File: src/rtl/operand_b_queue.sv
// rtl/operand_b_queue.sv - operand-B source select/negate feeding a 2-entry valid/ready queue
module operand_b_queue #(
  parameter int N_BUS = 16,
  parameter int N_IMM = 11
) (
  input  logic               i_clk,
  input  logic               i_rst_n,
  input  logic               i_flush,
  input  logic               i_valid,
  output logic               o_ready,
  input  logic [1:0]         i_sel,
  input  logic               i_sext,
  input  logic               i_neg,
  input  logic [N_BUS-1:0]   i_DATA,
  input  logic [N_IMM-1:0]   i_IMM,
  input  logic [N_BUS-1:0]   i_ACC,
  output logic               o_valid,
  input  logic               i_ready,
  output logic [N_BUS-1:0]   o_MUL_B
);

  logic [N_BUS-1:0] imm_ext;
  logic [N_BUS-1:0] src;
  logic [N_BUS-1:0] val;
  logic [N_BUS-1:0] head;
  logic [N_BUS-1:0] tail;
  logic [1:0]       count;
  logic             acc;
  logic             pop;

  generate
    if (N_IMM < N_BUS) begin : g_ext
      assign imm_ext = {{(N_BUS-N_IMM){i_sext & i_IMM[N_IMM-1]}}, i_IMM};
    end else begin : g_noext
      assign imm_ext = i_IMM;
    end
  endgenerate

  always_comb begin
    src = '0;
    case (i_sel)
      2'd0:    src = i_DATA;
      2'd1:    src = imm_ext;
      2'd2:    src = i_ACC;
      default: src = '0;
    endcase
  end

  // Two's-complement negate; the most negative value wraps onto itself.
  assign val = i_neg ? ((~src) + {{(N_BUS-1){1'b0}}, 1'b1}) : src;

  assign o_ready = (count != 2'd2);
  assign o_valid = (count != 2'd0);
  assign acc     = i_valid & o_ready;
  assign pop     = o_valid & i_ready;
  assign o_MUL_B = o_valid ? head : '0;

  // head always holds the oldest entry; tail is only meaningful at count 2.
  always_ff @(posedge i_clk or negedge i_rst_n) begin
    if (!i_rst_n) begin
      count <= 2'd0;
      head  <= '0;
      tail  <= '0;
    end else if (i_flush) begin
      count <= 2'd0;
    end else begin
      case (count)
        2'd0: begin
          if (acc) begin
            head  <= val;
            count <= 2'd1;
          end
        end
        2'd1: begin
          if (acc && pop) begin
            head <= val;
          end else if (acc) begin
            tail  <= val;
            count <= 2'd2;
          end else if (pop) begin
            count <= 2'd0;
          end
        end
        2'd2: begin
          if (pop) begin
            head  <= tail;
            count <= 2'd1;
          end
        end
        default: count <= 2'd0;
      endcase
    end
  end

endmodule

File: config.mk
export PLATFORM = ihp-sg13g2
export DESIGN_NAME = operand_b_queue
export DESIGN_NICKNAME = d
export VERILOG_FILES = /design/src/rtl/operand_b_queue.sv
export SDC_FILE = /design/constraint.sdc
export NUM_CORES = 1
export LEC_CHECK = 0
export ABC_AREA = 0
export BUFFER_PORTS_ARGS = -buffer_cell sg13g2_buf_2
export CAP_MARGIN = 10
export CELL_PAD_IN_SITES_DETAIL_PLACEMENT = 1
export CELL_PAD_IN_SITES_GLOBAL_PLACEMENT = 1
export CORE_UTILIZATION = 45
export CTS_BUF_LIST = sg13g2_buf_16
export DETAILED_ROUTE_END_ITERATION = 7
export GPL_ROUTABILITY_DRIVEN = 0
export GPL_TIMING_DRIVEN = 1
export PLACE_DENSITY = 0.92
export SETUP_SLACK_MARGIN = 0.2
export SLEW_MARGIN = 15
export SYNTH_ARGS = -nofsm -noshare
export SYNTH_HDL_FRONTEND = slang
export SYNTH_SLANG_ARGS = --single-unit
File: constraint.sdc
create_clock -name i_clk -period 3.4 [get_ports i_clk]
set_clock_uncertainty 0.2 [all_clocks]
set_input_delay 0.68 -clock i_clk [delete_from_list [all_inputs] [get_ports i_clk]]
set_output_delay 0.68 -clock i_clk [all_outputs]
set_load 0.1 [all_outputs]
==> Word-level counts from Yosys, hierarchy flattened <==
Index checks and enable logic that the tools add are counted.
{ "classes": {"n_addsub": 1, "n_eq_ne": 12, "muxes": 14, "n_bitwise": 6, "reduce_logical": 8} }
{ "ops": {"columns": ["op", "n"], "rows": [
  ["16-bit case mux with 3 select lines", 2],
  ["16-bit 2-to-1 mux", 5],
  ["16-bit by 1-bit adder with 16-bit output (second input constant)", 1],
  ["16-bit inverter", 1],
  ["2-bit 2-to-1 mux", 6],
  ["3-bit inequality test (second input constant)", 3],
  ["2-bit inequality test (second input constant)", 4],
  ["4-bit AND reduction", 2],
  ["2-bit case mux with 3 select lines", 1],
  ["5-bit AND reduction", 1],
  ["2-bit by 1-bit equality test with 1-bit output (second input constant)", 2],
  ["2-bit equality test (second input constant)", 2],
  ["2-bit zero test", 2],
  ["4-bit inequality test (second input constant)", 1],
  ["1-bit AND", 3],
  ["3-bit nonzero test", 1],
  ["1-bit inverter", 2],
  ["2-bit nonzero test", 1],
  ["1-bit logical AND", 1]
]} }
{ "totals": {"reg_bits": 34, "inputBits": 52, "out_inout_bits": 18, "wordCells": 44} }

==> Depth between registers and ports, before layout <==
Gate-level depths: netlist of run 1.
{ "depth": {"word_depth": 7, "ltp_mapped": 9} }

==> Worst setup path before layout of run 1 <==
No wires, ideal clock.
{ "synth_path": {"path_kind": "input to register", "from": "input port i_sel[1]", "to": "register head[15]", "arrival_time_ns": 1.888, "t_required_ns": 3.066, "path_slack_ns": 1.177, "path_stages": 9, "path_cell_list": "buf_8 buf_16 mux2_1 a22oi_1 nand4_1 or2_1 o21ai_1 or4_1 nand4_1"} }
{ "synth_via": {"elab_chain_cells": 7, "elab_cells_between_ends": 10} }
{ "synth_lines": {"columns": ["item", "line_no", "rtl"], "rows": [
  ["start: declaration", "11", "input logic [1:0] i_sel,"],
  ["2-bit equality test (tied with other cells)", "41", "case (i_sel)"],
  ["16-bit case mux with 3 select lines (*)", "41", null],
  ["16-bit inverter", "50", "assign val = i_neg ? ((~src) + {{(N_BUS-1){1'b0}}, 1'b1}) : src;"],
  ["16-bit by 1-bit adder with 16-bit output", "50", null],
  ["16-bit 2-to-1 mux (*)", "50", null],
  ["16-bit 2-to-1 mux, on equally long branches", "75, 69", null],
  ["16-bit case mux with 3 select lines (*)", "67", "case (count)"],
  ["end signal: assignment", "70", "head <= val;"],
  ["end signal: assignment", "76", "head <= val;"],
  ["end signal: assignment", "86", "head <= tail;"],
  ["end: declaration", "25", "logic [N_BUS-1:0] head;"]
]} }
Mark *: on every way between the ends. The rest lies on a longest branch, timed or not. The select of a mux whose other input is x is not followed.
A chain may end at the register's enable or synchronous reset.

==> Worst setup path after layout of run 1 <==
Ends and elaborated chain as after synthesis.

==> results.sh, run 1 <==
export IMPL_nFillCells=641
export IMPL_vias_per_cell=6.10
export IMPL_clk_pin_slew_ns=0.02
export IMPL_crit_arrival_ns=2.44
export IMPL_cp_endpoint="head[15]"
export IMPL_yosysTopAreaCellShare=0.401
export IMPL_root_buffer="buf_16"
export IMPL_slew_headroom=0.848
export IMPL_finalPower_mw=1.54
export IMPL_fin_setup_tns_ns=0
export IMPL_required_ns=3.22
export IMPL_grt_pass1_wl_um=16000
export IMPL_timing_hold_violations_final=0
export IMPL_cpPeakStageDelay_ns=0.23
export IMPL_synthDistinctLibCells=28
export IMPL_cts_resized=0
export IMPL_holdWs_ns=0.0809
export IMPL_final_seq_area_mm2=0.00167
export IMPL_drt_iter0_drc=93
export IMPL_wl_per_cell_um=27.2
export IMPL_die_area_mm2=0.0172
export IMPL_num_nets_final=417
export IMPL_crit_family="buffers and inverters"
export IMPL_clock_latency_ns=0.16
export IMPL_grt_max_degree=9
export IMPL_overflow=0
export IMPL_first_global_vias=2490
export IMPL_core_rowCount=25
export IMPL_power_density_mw_per_mm2=295
export IMPL_synthTopCellsByCount="nand2_1 (36), dfrbpq_1 (34), o21ai_1 (32)"
export IMPL_rsz0062_at_grt="no"
export IMPL_cts_num_sinks=34
export IMPL_reg2reg_depth=8
export IMPL_core_area_mm2=0.00903
export IMPL_synth_most_common_cell="nand2_1"
export IMPL_fin_ws_ns=0.779
export IMPL_pre_cts_slack_ns=0.678
export IMPL_drc=0
export IMPL_p_comb_frac=0.189
export IMPL_period_needed_ns=2.62
export IMPL_firstDrtPassIters=4
export IMPL_seqPwrFrac=0.462
export IMPL_cts_tree="built"
export IMPL_route_vias_total=2252
export IMPL_final_layout_size_suffix_gt1_frac=0.214
export IMPL_slew_viol_final=0
export IMPL_tap_cells=0
export IMPL_syn_cell_area_mm2=0.00416
export IMPL_path_depth=11
export IMPL_grt_use_total=0.0823
export IMPL_start_util=0.461
export IMPL_reg2reg_to="head[12]"
export IMPL_numCtsBuffers=9
export IMPL_cp_max_fo=8
export IMPL_ys_ff_latch=34
export IMPL_ys_seq_area_frac=0.401
export IMPL_worstSetupStartpointType="input port"
export IMPL_multi_input_area_mm2=0.00224
export IMPL_syn_avg_cell_area_um2=14.9
export IMPL_drtAntennaViolNets=0
export IMPL_p_sw_frac=0.237
export IMPL_antenna_found_initial=0
export IMPL_critPathLaunch="i_sel[1]"
export IMPL_crit_chain="buf_2 -> buf_1 -> buf_1 -> buf_1 -> mux2_1 -> a22oi_1 -> o21ai_1 -> or4_1 -> o21ai_1 -> or4_1 -> nand4_1"
export IMPL_period_share=0.771
export IMPL_placed_area_mm2=0.00476
export IMPL_p_int_mw=1.17
export IMPL_hpwl_um=7830
export IMPL_die_y_um=131
export IMPL_h_tree_depth=3
export IMPL_end_kind="flip-flop"
export IMPL_fmax_mhz=381
export IMPL_cts_setup_buffers=0
export IMPL_path_buf_inv=4
export IMPL_drv_fanout=0
export IMPL_ir_worst_vdd_mv=7.43
export IMPL_synth_top_flop_cell="dfrbpq_1"
export IMPL_path_common_cell="buf_1"
export IMPL_regToRegSetupSlack_ns=1.62
export IMPL_dpl_cell_count=354
export IMPL_yosys_area_top_type="dfrbpq_1"
export IMPL_syn_inst=279
export IMPL_clock_path_buffers=2
export IMPL_final_cells=369
export IMPL_routed_wl_um=10100
export IMPL_worst_slew_pin_slew_ns=0.380
export IMPL_clock_power_share=0.349
export IMPL_setup_viol=0
export IMPL_n_antenna_cell=0
export IMPL_port_buffer_count=69
export IMPL_hp_class="reg2reg"
export IMPL_outcome="complete, no violations"
export IMPL_syn2layout_area_growth_pct=25.2
export IMPL_pin_count=70
export IMPL_p_switching_mw=0.364
export IMPL_r2r_start="count[1]"
export IMPL_die_w_um=131
export IMPL_p_leak_nw=232
export IMPL_worst_setup_path_type="in2reg"
export IMPL_critPathSlowestCell="buf_1"
export IMPL_cts_hold_buf=0
export IMPL_fin_util=0.577
export IMPL_maxCapViolCount=0
export IMPL_synth_fp_nets=331
export IMPL_synth_warning_count=1
export IMPL_yosys_top_cells_area="dfrbpq_1 (40%), mux2_1 (8.7%), o21ai_1 (7.0%)"
export IMPL_postLayoutCellArea_mm2=0.00521
## tightest hold or removal path, stage by stage, from the launching register on
cell,delay (ns)
dfrbpq_1,0.17
nand2_1,0.04
o21ai_1,0.04
## how the worst min path moves through the flow
stage          endpoint  slack (ns)     start  cells past startpoint
4_1_cts         tail[6]        0.08   tail[6]                      2
2_1_floorplan   head[0]        0.06   head[0]                      2
3_3_place_gp   tail[10]        0.07  tail[10]                      2
6_report        tail[6]        0.08   tail[6]                      2
3_5_place_dp   tail[14]        0.08  tail[14]                      2
5_1_grt         tail[9]         0.1   tail[9]                      2
## cell type report
class	count	share of cell area
clock inverters	6	0.00627
inverters	12	0.0125
flip-flops and latches	34	0.320
multi-input cells	216	0.430
repair buffers	92	0.152
clock buffers	9	0.0784
## power by group through the flow
stage,clock network [mW],registers [mW],logic [mW]
6_report,0.536,0.710,0.290
5_1_grt,0.557,0.717,0.315
4_1_cts,0.540,0.711,0.292
3_5_place_dp,0,0.712,0.287
3_3_place_gp,0,0.708,0.277
2_1_floorplan,0,0.699,0.216
## routing by layer
layer | GRT usage | wire, um
Metal3 | 0.135 | 4840
Metal4 | 0 | 175
Metal2 | 0.203 | 5040
Metal5 | 0 | 0
## layout by cell type (no fill, tap or decap)
cell type  count
nor4_2         1
or3_1          1
o21ai_1       32
xnor2_1       11
buf_2         69
or4_1          2
nor3_1         4
a21o_1         2
nor2b_1       22
buf_1         23
nand4_1        8
nor2_1         9
or2_1          4
nand2_1       36
and3_1         6
nand3b_1       1
nand3_1       11
mux2_1        20
and2_1         5
buf_16         9
a21oi_1       22
xor2_1         4
a22oi_1       13
inv_1         18
nor4_1         1
nand2b_1       1
dfrbpq_1      34
## kinds of logic after synthesis
family | synth area share
AO/OA/AOI/OAI | 0.158
XOR/XNOR | 0.0524
buffers and inverters | 0.0602
flip-flops | 0.401
multiplexers | 0.0873
AND/OR/NAND/NOR | 0.241
## sequential cells by signal (all words and copies together), names as in the netlist
signal,flops
tail,16
head,16
count,2
(Power assumes the default switching activity.)
==> inputs of run 2 (changes only) <==
--- a/config.mk
+++ b/config.mk
@@ -10,12 +10,12 @@
 export CAP_MARGIN = 10
 export CELL_PAD_IN_SITES_DETAIL_PLACEMENT = 1
 export CELL_PAD_IN_SITES_GLOBAL_PLACEMENT = 1
-export CORE_UTILIZATION = 45
+export CORE_UTILIZATION = 37
 export CTS_BUF_LIST = sg13g2_buf_16
 export DETAILED_ROUTE_END_ITERATION = 7
 export GPL_ROUTABILITY_DRIVEN = 0
 export GPL_TIMING_DRIVEN = 1
-export PLACE_DENSITY = 0.92
+export PLACE_DENSITY = 0.81
 export SETUP_SLACK_MARGIN = 0.2
 export SLEW_MARGIN = 15
 export SYNTH_ARGS = -nofsm -noshare
==> constraint.sdc (replaced) <==
create_clock -name i_clk -period 2.15 [get_ports i_clk]
set_clock_uncertainty 0.2 [all_clocks]
set_input_delay 0.43 -clock i_clk [delete_from_list [all_inputs] [get_ports i_clk]]
set_output_delay 0.43 -clock i_clk [all_outputs]
set_load 0.1 [all_outputs]
==> results.sh, run 2 (same netlist as run 1, synthesis figures left out) <==
export IMPL_outcome="complete, no violations"
export IMPL_setup_viol=0
export IMPL_clk_pin_slew_ns=0.02
export IMPL_slew_viol_final=0
export IMPL_reg_largest_list="head (16), tail (16), count (2)"
export IMPL_overflow=0
export IMPL_end_kind="flip-flop"
export IMPL_final_layout_size_suffix_gt1_frac=0.230
export IMPL_drv_fanout=0
export IMPL_required_ns=1.97
export IMPL_ir_worst_vdd_mv=4.55
export IMPL_holdWs_ns=0.0793
export IMPL_root_buffer="buf_16"
export IMPL_fin_setup_tns_ns=0
export IMPL_start_util=0.386
export IMPL_clock_path_buffers=2
export IMPL_cp_max_fo=8
export IMPL_timing_hold_violations_final=0
export IMPL_hp_class="reg2reg"
export IMPL_maxCapViolCount=0
export IMPL_multi_input_area_mm2=0.00226
export IMPL_route_vias_total=2277
export IMPL_numCtsBuffers=9
export IMPL_core_rowCount=27
export IMPL_drt_iter0_drc=118
export IMPL_power_density_mw_per_mm2=450
export IMPL_h_tree_depth=3
export IMPL_fin_ws_ns=0.298
export IMPL_hpwl_um=8230
export IMPL_final_cells=387
export IMPL_worst_slew_pin_slew_ns=0.320
export IMPL_most_common_layout_cells="buf_2 (70), buf_1 (37), nand2_1 (34), dfrbpq_1 (34), o21ai_1 (32)"
export IMPL_core_area_mm2=0.0108
export IMPL_grt_use_total=0.0696
export IMPL_cts_tree="built"
export IMPL_num_nets_final=435
export IMPL_worst_setup_path_type="in2reg"
export IMPL_drtAntennaViolNets=0
export IMPL_die_w_um=141
export IMPL_die_area_mm2=0.0199
export IMPL_slew_headroom=0.872
export IMPL_n_antenna_cell=0
export IMPL_dpl_cell_count=370
export IMPL_routed_wl_um=10100
export IMPL_period_needed_ns=1.85
export IMPL_pre_cts_slack_ns=0.0257
export IMPL_crit_arrival_ns=1.68
export IMPL_die_y_um=141
export IMPL_grt_max_degree=9
export IMPL_worstSetupStartpointType="input port"
export IMPL_antenna_found_initial=0
export IMPL_drc=0
export IMPL_wl_per_cell_um=26.2
export IMPL_syn2layout_area_growth_pct=30.2
export IMPL_pin_count=70
export IMPL_firstDrtPassIters=4
export IMPL_grt_pass1_wl_um=15700
export IMPL_final_seq_area_mm2=0.00167
export IMPL_tap_cells=0
export IMPL_fmax_mhz=540
export IMPL_regToRegSetupSlack_ns=0.56
export IMPL_cts_num_sinks=34
export IMPL_nFillCells=782
export IMPL_vias_per_cell=5.88
export IMPL_final_common_cell="buf_2"
export IMPL_clock_latency_ns=0.16
export IMPL_p_leak_nw=330
export IMPL_first_global_vias=2430
export IMPL_port_buffer_count=69
export IMPL_rsz0062_at_grt="no"
export IMPL_period_share=0.861
-- run 2: cell count changes in the layout (fill, tap and decap cells not counted), sizes merged --
cell / previous run / this run
buf: 101 / 119
-- run 2: per-stage QoR --
| step | power, mW | cell area (um^2) | util |
|---|---|---|---|
| 6_report | 2.44 | 5410 | 0.502 |
| 5_1_grt | 2.53 | 5410 | 0.502 |
| 4_1_cts | 2.44 | 5330 | 0.494 |
| 3_5_place_dp | 1.59 | 4890 | 0.454 |
| 3_3_place_gp | 1.57 | 4890 | 0.454 |
| 2_1_floorplan | 1.45 | 4160 | - |
-- run 2: final cells by class --
cell class                 count  area share
timing repair buffer         110       0.180
inverter                      12      0.0124
clock inverter                 6     0.00603
sequential                    34       0.308
clock buffer                   9      0.0754
multi-input combinational    216       0.418
-- run 2: path summary, 6_finish.rpt --
check,from,to,cells after the start
worst min-delay path,tail[11],tail[11],2
worst max register to register,count[1],head[10],7
worst min register to register,tail[11],tail[11],2
max in group asynchronous,i_rst_n,head[4],3
min in group asynchronous,i_rst_n,head[9],1
worst max-delay path,i_sel[0],head[12],9
-- run 2: layer usage --
layer	GRT usage	share of wire	routed length, um	up-vias
Metal5	0	0	0	-
Metal4	0	0.0055	56	0
Metal3	0.114	0.47	4770	19
Metal2	0.170	0.52	5320	1044
Metal1	-	-	-	1214
-- run 2: worst max-delay path, cell delays in order --
cell and delay (ns):
buf_2 0.10, nor2b_2 0.14, buf_1 0.10, a22oi_1 0.15, nand4_1 0.17, nor4_2 0.22
a21oi_1 0.12, xnor2_1 0.14, o21ai_1 0.10
-- run 2: repair_timing --
action	4_1_cts	5_1_grt
pin swaps	1	11
setup buffers	0	2
endpoints found under the setup margin	1	21
gates resized for setup	0	13
hold buffers	0	0
-- run 2: power by group --
group | switching (mW) | total (mW) | internal (mW)
Sequential | 0.0513 | 1.12 | 1.07
Clock | 0.225 | 0.840 | 0.615
Combinational | 0.293 | 0.475 | 0.182
Total | 0.569 | 2.44 | 1.87
==> inputs of run 3 (changes only) <==
--- a/config.mk
+++ b/config.mk
@@ -5,12 +5,12 @@
 export SDC_FILE = /design/constraint.sdc
 export NUM_CORES = 1
 export LEC_CHECK = 0
-export ABC_AREA = 0
+export ABC_AREA = 1
 export BUFFER_PORTS_ARGS = -buffer_cell sg13g2_buf_2
 export CAP_MARGIN = 10
 export CELL_PAD_IN_SITES_DETAIL_PLACEMENT = 1
 export CELL_PAD_IN_SITES_GLOBAL_PLACEMENT = 1
-export CORE_UTILIZATION = 37
+export CORE_UTILIZATION = 36
 export CTS_BUF_LIST = sg13g2_buf_16
 export DETAILED_ROUTE_END_ITERATION = 7
 export GPL_ROUTABILITY_DRIVEN = 0
==> results.sh, run 3 <==
export IMPL_outcome="complete, no violations"
export IMPL_wl_metal3_um=4620
export IMPL_reg2reg_to="tail[7]"
export IMPL_fin_ws_ns=0.0568
export IMPL_reg_largest_list="head (16), tail (16), count (2)"
export IMPL_period_share=0.974
export IMPL_num_nets_final=478
export IMPL_core_area_mm2=0.0107
export IMPL_nFillCells=805
export IMPL_syn2layout_area_growth_pct=39.7
export IMPL_clock_path_buffers=2
export IMPL_yosysTopAreaCellShare=0.419
export IMPL_port_buffer_count=69
export IMPL_power_density_mw_per_mm2=527
export IMPL_period_needed_ns=2.09
export IMPL_n_antenna_cell=0
export IMPL_dpl_cell_count=389
export IMPL_synth_fp_nets=341
export IMPL_r2r_start="count[0]"
export IMPL_slew_viol_final=0
export IMPL_synthTopCellsByCount="dfrbpq_1 (34), inv_1 (34), nand2_1 (34)"
export IMPL_worst_setup_path_type="in2reg"
export IMPL_cts_hold_buf=0
export IMPL_maxCapViolCount=0
export IMPL_pin_count=70
export IMPL_core_rowCount=27
export IMPL_grt_pass1_wl_um=15600
export IMPL_hp_class="reg2reg"
export IMPL_die_w_um=140
export IMPL_hpwl_um=8050
export IMPL_root_buffer="buf_16"
export IMPL_final_common_cell="buf_2"
export IMPL_synthDistinctLibCells=28
export IMPL_grt_max_degree=9
export IMPL_ys_ff_latch=34
export IMPL_slew_headroom=0.857
export IMPL_fmax_mhz=478
export IMPL_wirelength_metal2_um=5610
export IMPL_worstSetupStartpointType="input port"
export IMPL_final_seq_area_mm2=0.00167
export IMPL_hold_path_startpoint="head[4]"
export IMPL_wl_per_cell_um=24.0
export IMPL_route_vias_total=2353
export IMPL_most_common_layout_cells="buf_2 (74), buf_1 (61), inv_1 (39), dfrbpq_1 (34)"
export IMPL_hold_path_end="head[4]"
export IMPL_hold_depth=2
export IMPL_clk_pin_slew_ns=0.02
export IMPL_drt_iter0_drc=86
export IMPL_routed_wl_um=10300
export IMPL_syn_avg_cell_area_um2=13.8
export IMPL_ys_seq_area_frac=0.419
export IMPL_synth_top_flop_cell="dfrbpq_1"
export IMPL_yosys_top_cells_area="dfrbpq_1 (42%), a21oi_1 (6.4%), nand2_1 (6.2%)"
export IMPL_p_leak_nw=306
export IMPL_h_tree_depth=3
export IMPL_reg2reg_depth=7
export IMPL_regToRegSetupSlack_ns=0.53
export IMPL_timing_hold_violations_final=0
export IMPL_grt_use_total=0.0706
export IMPL_tap_cells=0
export IMPL_worst_slew_pin_slew_ns=0.358
export IMPL_cts_tree="built"
export IMPL_die_y_um=140
export IMPL_first_global_vias=2496
export IMPL_vias_per_cell=5.47
export IMPL_holdWs_ns=0.100
export IMPL_die_area_mm2=0.0196
export IMPL_rsz0062_at_grt="yes"
export IMPL_ir_worst_vdd_mv=3.08
export IMPL_start_util=0.372
export IMPL_firstDrtPassIters=4
export IMPL_crit_arrival_ns=1.94
export IMPL_wl_metal4_um=73
export IMPL_drv_fanout=0
export IMPL_syn_inst=289
export IMPL_yosys_area_top_type="dfrbpq_1"
export IMPL_synth_warning_count=1
export IMPL_end_kind="flip-flop"
export IMPL_multi_input_area_mm2=0.00206
export IMPL_overflow=0
export IMPL_clock_latency_ns=0.16
export IMPL_final_cells=430
export IMPL_drc=0
export IMPL_postLayoutCellArea_mm2=0.00556
export IMPL_cts_num_sinks=34
export IMPL_placed_area_mm2=0.00482
export IMPL_antenna_found_initial=0
export IMPL_numCtsBuffers=9
export IMPL_syn_cell_area_mm2=0.00398
export IMPL_required_ns=1.99
export IMPL_pre_cts_slack_ns=-0.145
export IMPL_final_layout_size_suffix_gt1_frac=0.256
export IMPL_setup_viol=0
export IMPL_cp_max_fo=4
export IMPL_drtAntennaViolNets=0
-- run 3: changes by cell type in the layout (fill, tap and decap cells not counted), sizes merged, moves of 4 or more --
cell    previous run  this run
a21o               2         8
a21oi             22        28
a221oi             0         5
a22oi             13         6
and2               5         1
buf              119       146
inv               18        42
mux2              20         3
nand2b             1         5
nand4              8         3
nor2               9        36
nor2b             22        17
o21ai             32        23
or2                4         0
-- run 3: worst max path at each step --
stage / from / end / slack [ns] / cells after the start
after CTS: i_sel[0] / tail[15] / 0.08 / 16
after floorplan: i_sel[0] / head[14] / 0.13 / 14
after global placement: i_sel[0] / tail[15] / -0.009 / 14
after global routing: i_sel[0] / head[14] / -0.09 / 17
final: i_sel[0] / head[11] / 0.06 / 16
after detailed placement: i_sel[0] / tail[15] / -0.15 / 14
-- run 3: area by class of cell --
type / instances / share of cell area
Timing Repair Buffer: 137 / 0.213
Clock inverter: 6 / 0.00588
Sequential cell: 34 / 0.300
Inverter: 36 / 0.0382
Clock buffer: 9 / 0.0735
Multi-Input combinational cell: 208 / 0.370
-- run 3: report_power, final --
| part | internal (mW) | switching [mW] |
|---|---|---|
| clock | 0.615 | 0.220 |
| combinational | 0.259 | 0.560 |
| sequential | 1.20 | 0.0803 |
| total | 2.07 | 0.861 |
-- run 3: cell families after synthesis --
family	share of synthesized area
AND/OR/NAND/NOR	0.266
multiplexers	0.0137
buffers and inverters	0.0771
flip-flops	0.419
AO/OA/AOI/OAI	0.177
XOR/XNOR	0.0474
-- run 3: metal layers --
| layer | GRT usage | vias to the layer above | share of wire |
|---|---|---|---|
| Metal3 | 0.113 | 22 | 0.45 |
| Metal2 | 0.177 | 1074 | 0.54 |
| Metal4 | 0 | 0 | 0.0071 |
| Metal5 | 0 | - | 0 |
| Metal1 | - | 1257 | - |
-- run 3: repair_timing --
| item | CTS | global route |
|---|---|---|
| setup buffers | 15 | 11 |
| setup endpoints to repair | 10 | 21 |
| resized for setup | 7 | 14 |
| pin swaps | 9 | 15 |
-- run 3: worst max-delay path: stages --
cell	delay [ns]
buf_16	0.06
inv_8	0.02
nor2_2	0.04
nand2_2	0.04
nand3_1	0.12
nor2_2	0.08
nand4_1	0.13
buf_2	0.12
nor3_2	0.08
nand4_1	0.16
buf_1	0.12
buf_2	0.08
o21ai_1	0.10
xnor2_1	0.15
a21oi_1	0.10
a21o_1	0.11
-- run 3: metrics by stage --
stage / total power [mW] / util / setup TNS, ns
3_5_place_dp: 2.05 / 0.451 / -0.862
3_3_place_gp: 2.02 / 0.451 / -0.0104
2_1_floorplan: 1.83 / - / 0
4_1_cts: 2.92 / 0.508 / 0
6_report: 2.93 / 0.520 / 0
5_1_grt: 3.05 / 0.520 / -0.464
